<file path="src/rtl/seq_reco_pkg.sv">
// Shared types and constants for the multi-channel stochastic-stream recorrelator.
package seq_reco_pkg;
  typedef enum logic {RECO_POS = 1'b0, RECO_NEG = 1'b1} reco_mode_e;
  typedef enum logic {SIDE_Y = 1'b0, SIDE_X = 1'b1} side_e;
  localparam int DROP_CNT_W = 16;
endpackage

</file>
<file path="src/rtl/seq_reco_multi_if.sv">
// Sample/result bundle for seq_reco_multi; overflow signals exist only with SEQ_RECO_OVF_EN.
interface seq_reco_multi_if
  import seq_reco_pkg::*;
#(
  parameter int NCH   = 4,
  parameter int DEPTH = 4
) ();
  localparam int LW = $clog2(DEPTH + 1);

  logic                in_valid;
  logic [NCH-1:0]      x;
  logic [NCH-1:0]      y;
  logic [NCH-1:0]      mode;
  logic                out_valid;
  logic [NCH-1:0]      x_reco;
  logic [NCH-1:0]      y_reco;
  logic [NCH*LW-1:0]   depth_lvl;
`ifdef SEQ_RECO_OVF_EN
  logic                    ovf_clr;
  logic [NCH-1:0]          ovf_sticky;
  logic [NCH*DROP_CNT_W-1:0] drop_cnt;
`endif

  modport master (
    output in_valid, x, y, mode,
`ifdef SEQ_RECO_OVF_EN
    output ovf_clr,
    input  ovf_sticky, drop_cnt,
`endif
    input  out_valid, x_reco, y_reco, depth_lvl
  );

  modport slave (
    input  in_valid, x, y, mode,
`ifdef SEQ_RECO_OVF_EN
    input  ovf_clr,
    output ovf_sticky, drop_cnt,
`endif
    output out_valid, x_reco, y_reco, depth_lvl
  );
endinterface

</file>
<file path="src/rtl/seq_reco_lane.sv">
// One recorrelation channel: pairs unmatched X/Y ones up to DEPTH deep, result one cycle after a valid sample.
// No backpressure; in_valid=0 freezes the lane. Drop counting only with SEQ_RECO_OVF_EN.
module seq_reco_lane
  import seq_reco_pkg::*;
#(
  parameter int DEPTH = 4
) (
  input  logic                         clk,
  input  logic                         rst,
  input  logic                         in_valid,
  input  logic                         x,
  input  logic                         y,
  input  logic                         mode,
`ifdef SEQ_RECO_OVF_EN
  input  logic                         ovf_clr,
  output logic                         ovf_sticky,
  output logic [DROP_CNT_W-1:0]        drop_cnt,
`endif
  output logic                         x_reco,
  output logic                         y_reco,
  output logic [$clog2(DEPTH+1)-1:0]   lvl
);
  localparam int SW = $clog2(DEPTH + 1);
  localparam logic [SW-1:0] DMAX = SW'(DEPTH);

  logic [SW-1:0] state, st_eff, nst;
  side_e         sign, nsign;
  reco_mode_e    last_mode;
  logic          a, b, na, nb;
`ifdef SEQ_RECO_OVF_EN
  logic          drop;
`endif

  // Negative mode runs the positive rules on the inverted Y stream.
  always_comb begin
    a      = x;
    b      = y ^ mode;
    st_eff = (reco_mode_e'(mode) != last_mode) ? '0 : state;
    nst    = st_eff;
    nsign  = sign;
    na     = a;
    nb     = b;
`ifdef SEQ_RECO_OVF_EN
    drop   = 1'b0;
`endif
    if (a != b) begin
      if (st_eff == '0) begin
        na    = 1'b0;
        nb    = 1'b0;
        nst   = SW'(1);
        nsign = side_e'(a);
      end else if (side_e'(a) != sign) begin
        na  = 1'b1;
        nb  = 1'b1;
        nst = st_eff - 1'b1;
      end else if (st_eff < DMAX) begin
        na  = 1'b0;
        nb  = 1'b0;
        nst = st_eff + 1'b1;
      end else begin
`ifdef SEQ_RECO_OVF_EN
        drop = 1'b1;
`endif
      end
    end
  end

  always_ff @(posedge clk) begin
    if (rst) begin
      state     <= '0;
      sign      <= SIDE_Y;
      last_mode <= RECO_POS;
      x_reco    <= 1'b0;
      y_reco    <= 1'b0;
    end else if (in_valid) begin
      state     <= nst;
      sign      <= nsign;
      last_mode <= reco_mode_e'(mode);
      x_reco    <= na;
      y_reco    <= nb ^ mode;
    end
  end

`ifdef SEQ_RECO_OVF_EN
  // Clear wins over a drop landing in the same cycle.
  always_ff @(posedge clk) begin
    if (rst || ovf_clr) begin
      ovf_sticky <= 1'b0;
      drop_cnt   <= '0;
    end else if (in_valid && drop) begin
      ovf_sticky <= 1'b1;
      if (drop_cnt != '1) drop_cnt <= drop_cnt + 1'b1;
    end
  end
`endif

  assign lvl = state;
endmodule

</file>
<file path="src/rtl/seq_reco_multi.sv">
// NCH independent recorrelation lanes; results and out_valid one cycle after the sample, no backpressure.
// Optional overflow/drop counters enabled by SEQ_RECO_OVF_EN.
module seq_reco_multi
  import seq_reco_pkg::*;
#(
  parameter int NCH   = 4,
  parameter int DEPTH = 4
) (
  input logic              clk,
  input logic              rst,
  seq_reco_multi_if.slave  io
);
  localparam int LW = $clog2(DEPTH + 1);

  logic [NCH-1:0]    xr, yr;
  logic [NCH*LW-1:0] lvl;
`ifdef SEQ_RECO_OVF_EN
  logic [NCH-1:0]            stk;
  logic [NCH*DROP_CNT_W-1:0] dc;
`endif

  for (genvar i = 0; i < NCH; i++) begin : g_lane
    seq_reco_lane #(.DEPTH(DEPTH)) u_lane (
      .clk        (clk),
      .rst        (rst),
      .in_valid   (io.in_valid),
      .x          (io.x[i]),
      .y          (io.y[i]),
      .mode       (io.mode[i]),
`ifdef SEQ_RECO_OVF_EN
      .ovf_clr    (io.ovf_clr),
      .ovf_sticky (stk[i]),
      .drop_cnt   (dc[i*DROP_CNT_W +: DROP_CNT_W]),
`endif
      .x_reco     (xr[i]),
      .y_reco     (yr[i]),
      .lvl        (lvl[i*LW +: LW])
    );
  end

  always_ff @(posedge clk) begin
    if (rst) io.out_valid <= 1'b0;
    else     io.out_valid <= io.in_valid;
  end

  assign io.x_reco    = xr;
  assign io.y_reco    = yr;
  assign io.depth_lvl = lvl;
`ifdef SEQ_RECO_OVF_EN
  assign io.ovf_sticky = stk;
  assign io.drop_cnt   = dc;
`endif
endmodule

</file>
<file path="src/flat_wrapper.sv">
// flat-port wrapper written by rule: the top's interface ports become plain ports
module seq_reco_multi_flat import seq_reco_pkg::*;
#(
  parameter int NCH   = 4,
  parameter int DEPTH = 4
)
  (clk, rst, io_in_valid, io_x, io_y, io_mode, io_out_valid, io_x_reco, io_y_reco, io_depth_lvl);
  seq_reco_multi_if #(.NCH(NCH), .DEPTH(DEPTH)) io_i ();
  input logic clk;
  input logic rst;
  input wire logic [$bits(io_i.in_valid)-1:0] io_in_valid;
  input wire logic [$bits(io_i.x)-1:0] io_x;
  input wire logic [$bits(io_i.y)-1:0] io_y;
  input wire logic [$bits(io_i.mode)-1:0] io_mode;
  output wire logic [$bits(io_i.out_valid)-1:0] io_out_valid;
  output wire logic [$bits(io_i.x_reco)-1:0] io_x_reco;
  output wire logic [$bits(io_i.y_reco)-1:0] io_y_reco;
  output wire logic [$bits(io_i.depth_lvl)-1:0] io_depth_lvl;
  assign io_i.in_valid = io_in_valid;
  assign io_i.x = io_x;
  assign io_i.y = io_y;
  assign io_i.mode = io_mode;
  assign io_out_valid = io_i.out_valid;
  assign io_x_reco = io_i.x_reco;
  assign io_y_reco = io_i.y_reco;
  assign io_depth_lvl = io_i.depth_lvl;
  seq_reco_multi #(.NCH(NCH), .DEPTH(DEPTH)) u_core (.clk(clk), .rst(rst), .io(io_i));
endmodule
</file>
<file path="config.mk">
export PLATFORM = ihp-sg13g2
export DESIGN_NAME = seq_reco_multi_flat
export DESIGN_NICKNAME = d
export VERILOG_FILES = /design/src/rtl/seq_reco_pkg.sv /design/src/rtl/seq_reco_multi_if.sv /design/src/rtl/seq_reco_lane.sv /design/src/rtl/seq_reco_multi.sv /design/src/flat_wrapper.sv
export SDC_FILE = /design/constraint.sdc
export NUM_CORES = 1
export LEC_CHECK = 0
export BUFFER_PORTS_ARGS = -buffer_cell sg13g2_buf_2
export CORE_MARGIN = 20
export CORE_UTILIZATION = 63
export DETAILED_ROUTE_END_ITERATION = 7
export GPL_ROUTABILITY_DRIVEN = 0
export GPL_TIMING_DRIVEN = 0
export PLACE_DENSITY = 0.94
export SYNTH_ARGS = -nofsm -noshare
export SYNTH_HDL_FRONTEND = slang
export SYNTH_SLANG_ARGS = --single-unit
</file>
<file path="constraint.sdc">
create_clock -name clk -period 2.91 [get_ports clk]
set_clock_uncertainty 0.1 [all_clocks]
set_input_delay 0.1455 -clock clk [delete_from_list [all_inputs] [get_ports clk]]
set_output_delay 0.1455 -clock clk [all_outputs]
set_load 0.05 [all_outputs]
</file>
==> results of run 1 <==
## layout make-up
cell class | count | area [µm²]
multi-input combinational | 243 | 2440
sequential | 29 | 1421
fill | 273 | 1207
buffer | 25 | 241.3
clock buffer | 9 | 130.6
timing repair buffer | 45 | 379.2
inverter | 16 | 87.09
clock inverter | 3 | 16.33
tie | 29 | 210.5
## cell families (layout without fill, tap and decap cells)
logic type	after synthesis	after routing
other cells	1	29
flops	29	29
xor+xnor	24	24
buf+inv	41	98
simple gates	124	124
mux	5	5
compound gates	90	90
## state kept, by name (all words and copies together), names as in the netlist
register,flops
u_core.io.out_valid,1
u_core.g_lane.u_lane.y_reco,4
u_core.g_lane.u_lane.lvl,12
u_core.g_lane.u_lane.last_mode,4
u_core.g_lane.u_lane.x_reco,4
u_core.g_lane.u_lane.sign,4
## final timing paths
path / from / endpoint / slack (ps) / depth (start not counted)
max: u_core.g_lane[0].u_lane.last_mode$_SDFFE_PP0P_ / u_core.g_lane[0].u_lane.lvl[1]$_SDFFE_PP0P_ / 1500 / 6
min: io_x[3] / u_core.g_lane[3].u_lane.sign$_SDFFE_PP0P_ / 20 / 3
max reg2reg: u_core.g_lane[0].u_lane.last_mode$_SDFFE_PP0P_ / u_core.g_lane[0].u_lane.lvl[1]$_SDFFE_PP0P_ / 1500 / 6
min reg2reg: u_core.g_lane[1].u_lane.y_reco$_SDFFE_PP0P_ / u_core.g_lane[1].u_lane.y_reco$_SDFFE_PP0P_ / 220 / 2
## where the power goes
part | internal [mW] | total (mW) | switching [mW]
Sequential | 0.571 | 0.587 | 0.0159
Clock | 0.116 | 0.218 | 0.102
Combinational | 0.0852 | 0.231 | 0.146
Total | 0.772 | 1.04 | 0.263
## cells in the mapped netlist, drive strengths merged
master	n	area share, %
a21oi	37	8.3
o21ai	35	7.6
nand2	30	5.3
dfrbpq	29	34
buf	25	5.8
xnor2	21	7.3
nand3	20	4.3
nor2	19	3.3
inv	16	2.1
and2	15	3.2
nor3	11	2.4
a221oi	10	3.5
nor2b	7	1.5
a21o	5	1.5
mux2	5	2.2
nand4	4	1.0
or3	4	1.2
a22oi	3	0.78
and3	3	0.91
nand2b	3	0.65
nand3b	3	0.91
xor2	3	1.0
or2	2	0.43
and4	1	0.35
nor4	1	0.26
or4	1	0.35
tiehi	1	0.17
## metal layers
layer	global-route usage, %	wire length [µm]
Metal3	13.19	3737
Metal2	21.80	4505
Metal4	0	550
Metal5	0	8
## through the flow
stage	power, mW	cell area [µm²]
floorplan	0.7590	4400
global placement	0.8043	4663
detailed placement	0.8192	4779
CTS	1.039	4926
global route	1.081	4926
finish	1.036	4926
## worst max-delay path, cell delays in order, from the launching register on
cell	delay, ps
dfrbpq_1	240
xnor2_1	180
buf_1	210
nand2_1	150
a22oi_1	110
mux2_1	210
a21oi_2	90
==> results.cfg, run 1 <==
[run_status]
status = complete, no violations

[clock_tree]
clk-insertion-delay-late_ps = 220
cts.clk_slew.worst_paths_ps = 40
tritoncts = built
clkSinkCount = 29
holdBufCountCts = 0
cts.path.max_buffers = 2
root_buffer = buf_4
cts_made_buffers = 9
cts_resized = 0
cts_setup_buffers = 0
htree_levels = 3

[run]
cap_violations = 0

[worst_hold_path]
min_path_type = in -> reg

[die]
rows = 20
die-area_um2 = 14790
die_h_um = 121.6
taps = 0
core_area_um2 = 6133
start_util_pct = 68.43
io_pins = 36
die_w_um = 121.6

[yosys]
synth_xor_area_share_pct = 8.301
seq_area_frac_synth_pct = 33.85
synthDistinctLibCells = 32
synth-compound-area-share_pct = 21.57
synthCells = 314
synthesis.area_um2 = 4197
postSynthAreaPerCell_um2 = 13.37
synthSimpleGateAreaFrac_pct = 26.11
ys_ff_latch = 29
synthMuxAreaShare_pct = 2.162
synth_comb_area_leader = simple AND/OR/NAND/NOR gates
synth_warnings = 1

[drt]
wirelength_mm = 8.801
post-route-drc-count = 0
drt-pass1-iter-count = 4
first_iter_violations = 186
antenna_left = 0
post_drt_wl_per_cell_um = 22.06
vias = 2490
viasPerCell = 6.241

[power]
powerDensity_nw_per_um2 = 210.3
irDropWorstVdd_uv = 1879
leakagePower_nw = 102.3

[grt]
grt_max_degree = 9
grt_pass1_vias = 2373
antenna_found_initial = 0
grt_pass1_wl_mm = 13.95
gr-total-overflow = 0
grt_usage_pct = 8.487

[sta]
finalSetupViolations = 0
layout_setup_ws_ps = 1502
tightest_slew_ps = 324.1
max_freq_mhz = 710.2
slew_headroom_pct = 87.07
fin_crit_sh_pct = 48.39
tns_ps = 0
finalHoldViolations = 0
fin_crit_ps = 1408
drv_fanout = 0
holdWs_ps = 23.31
slew_violations = 0
rsz0062_at_grt = false

[worst_setup_path]
crit_required_ps = 2900
path_max_fanout = 8
end_kind = flip-flop
crit_type = reg -> reg
worstPathArrival_ps = 1400
startpoint_type = flip-flop

[final_layout]
antenna_cells = 0
layout_common_cells = buf_1, o21ai_1, a21oi_1, buf_2
areaGrowthSynthToFinish_pct = 17.38
final_layout_size_suffix_gt1_share_pct = 11.78
stdcell_count = 399
nNetsFinal = 413
fin_util_pct = 80.33

[placement]
pre_cts_slack_ps = 1583
hpwlAfterDp_mm = 6.837
dp_cells = 387
port_buffers = 29
Power figures use the tool's default switching activity.
==> run 2: changes to the inputs <==
Settings changed: CORE_UTILIZATION 63 to 59, PLACE_DENSITY 0.94 to 0.89.
Clock period 2.91 ns to 1.4 ns, I/O delays scaled along.
==> results.cfg, run 2 (synthesis gave the netlist of run 1 again) <==
[grt]
gr-total-overflow = 0
grt_pass1_wl_mm = 14.06
grt_usage_pct = 7.852
grt_max_degree = 9
grt_pass1_vias = 2275
antenna_found_initial = 0

[placement]
hpwlAfterDp_mm = 6.774
port_buffers = 29
dp_cells = 387
pre_cts_slack_ps = 46.14

[power]
irDropWorstVdd_uv = 4924
leakagePower_nw = 129.0
power.total_mw = 2.169
powerDensity_nw_per_um2 = 429.9

[die]
die_w_um = 124.3
die_h_um = 124.3
start_util_pct = 62.94
taps = 0
io_pins = 36
rows = 21
die-area_um2 = 15460
core_area_um2 = 6668

[clock_tree]
htree_levels = 3
cts.path.max_buffers = 2
cts_setup_buffers = 0
cts.clk_slew.worst_paths_ps = 40
root_buffer = buf_4
tritoncts = built
clk-insertion-delay-late_ps = 220
cts_made_buffers = 9
clkSinkCount = 29

[sta]
tightest_slew_ps = 329.0
slew_headroom_pct = 86.88
finalHoldViolations = 0
fin_crit_ps = 1341
fin_crit_sh_pct = 95.78
holdWs_ps = 21.46
finalSetupViolations = 0
slew_violations = 0
rsz0062_at_grt = true
drv_fanout = 0
layout_setup_ws_ps = 59.07
max_freq_mhz = 745.8

[drt]
post-route-drc-count = 0
first_iter_violations = 222
antenna_left = 0
drt-pass1-iter-count = 4
post_drt_wl_per_cell_um = 21.97
wirelength_mm = 8.921
vias = 2462
viasPerCell = 6.064

[run_status]
status = complete, no violations

[final_layout]
areaGrowthSynthToFinish_pct = 20.19
multiInputGateArea_um2 = 2440
antenna_cells = 0
largest_reg_flops = 12
layout_common_cells = o21ai_1, a21oi_1, buf_1, buf_2
final_layout_size_suffix_gt1_share_pct = 12.07
nNetsFinal = 420
nFillCells = 316
fin_util_pct = 75.65
stdcell_count = 406
layout.area.seq_um2 = 1421

[worst_hold_path]
min_path_type = in -> reg
hp-start = io_in_valid

[worst_setup_path]
path_max_fanout = 8
crit_required_ps = 1390
startpoint_type = input pin
worstPathArrival_ps = 1340
slowest_stage = dlygate4sd3_1
path_cells = dlygate4sd3_1 -> buf_8 -> xnor2_1 -> buf_2 -> nand2_1 -> a22oi_1 -> mux2_1 -> a21oi_2
cp_num_buf_inv = 3
critPathLaunch = io_mode[0]
slowest_delay_ps = 380
crit_type = in -> reg
cp_top_family = buffers and inverters
reg2reg_from = u_core.g_lane[0].u_lane.last_mode$_SDFFE_PP0P_
end_kind = flip-flop

[run]
cap_violations = 0
[run 2: metrics by stage]
stage | setup TNS [ps] | cell area [µm²]
4_1_cts | 0 | 5040
3_3_place_gp | 0 | 4663
6_report | 0 | 5044
5_1_grt | -20.27 | 5044
3_5_place_dp | 0 | 4779
2_1_floorplan | 0 | 4400
[run 2: cell type report]
cell class | count | area share [%]
inverter | 16 | 1.727
clock inverter | 3 | 0.3237
multi-input combinational | 243 | 48.38
tie | 29 | 4.173
clock buffer | 9 | 2.590
timing repair buffer | 52 | 9.856
sequential | 29 | 28.17
buffer | 25 | 4.784
[run 2: final timing paths]
| check | endpoint | slack (ps) | depth (start not counted) |
|---|---|---|---|
| max reg2reg | u_core.g_lane[0].u_lane.lvl[1]$_SDFFE_PP0P_ | 100 | 6 |
| max | u_core.g_lane[0].u_lane.lvl[1]$_SDFFE_PP0P_ | 60 | 8 |
| min | u_core.io.out_valid$_SDFF_PP0_ | 20 | 2 |
| min reg2reg | u_core.g_lane[2].u_lane.lvl[2]$_SDFFE_PP0P_ | 210 | 1 |
[run 2: report_power, final]
part	internal, mW	switching (mW)
registers	1.19	0.0351
logic	0.189	0.303
clock network	0.241	0.214
total	1.62	0.552
[run 2: what timing repair did]
item,in CTS,in global routing
hold buffers,7,0
gates resized for setup,0,2
endpoints found under the hold margin,7,0
setup endpoints to repair,0,5
[run 2: worst reg2reg max path, stage by stage, from the launching register on]
cell,delay [ps]
dfrbpq_1,240
xnor2_1,180
buf_2,170
nand2_1,110
a22oi_1,110
mux2_1,190
a21oi_2,70
[run 2: routing by layer]
metal | up-vias | wire length (µm) | track usage, %
Metal3 | 104 | 3682 | 11.49
Metal2 | 1088 | 4653 | 20.72
Metal5 | - | 21 | 0
Metal1 | 1268 | - | -
Metal4 | 2 | 563 | 0.4235
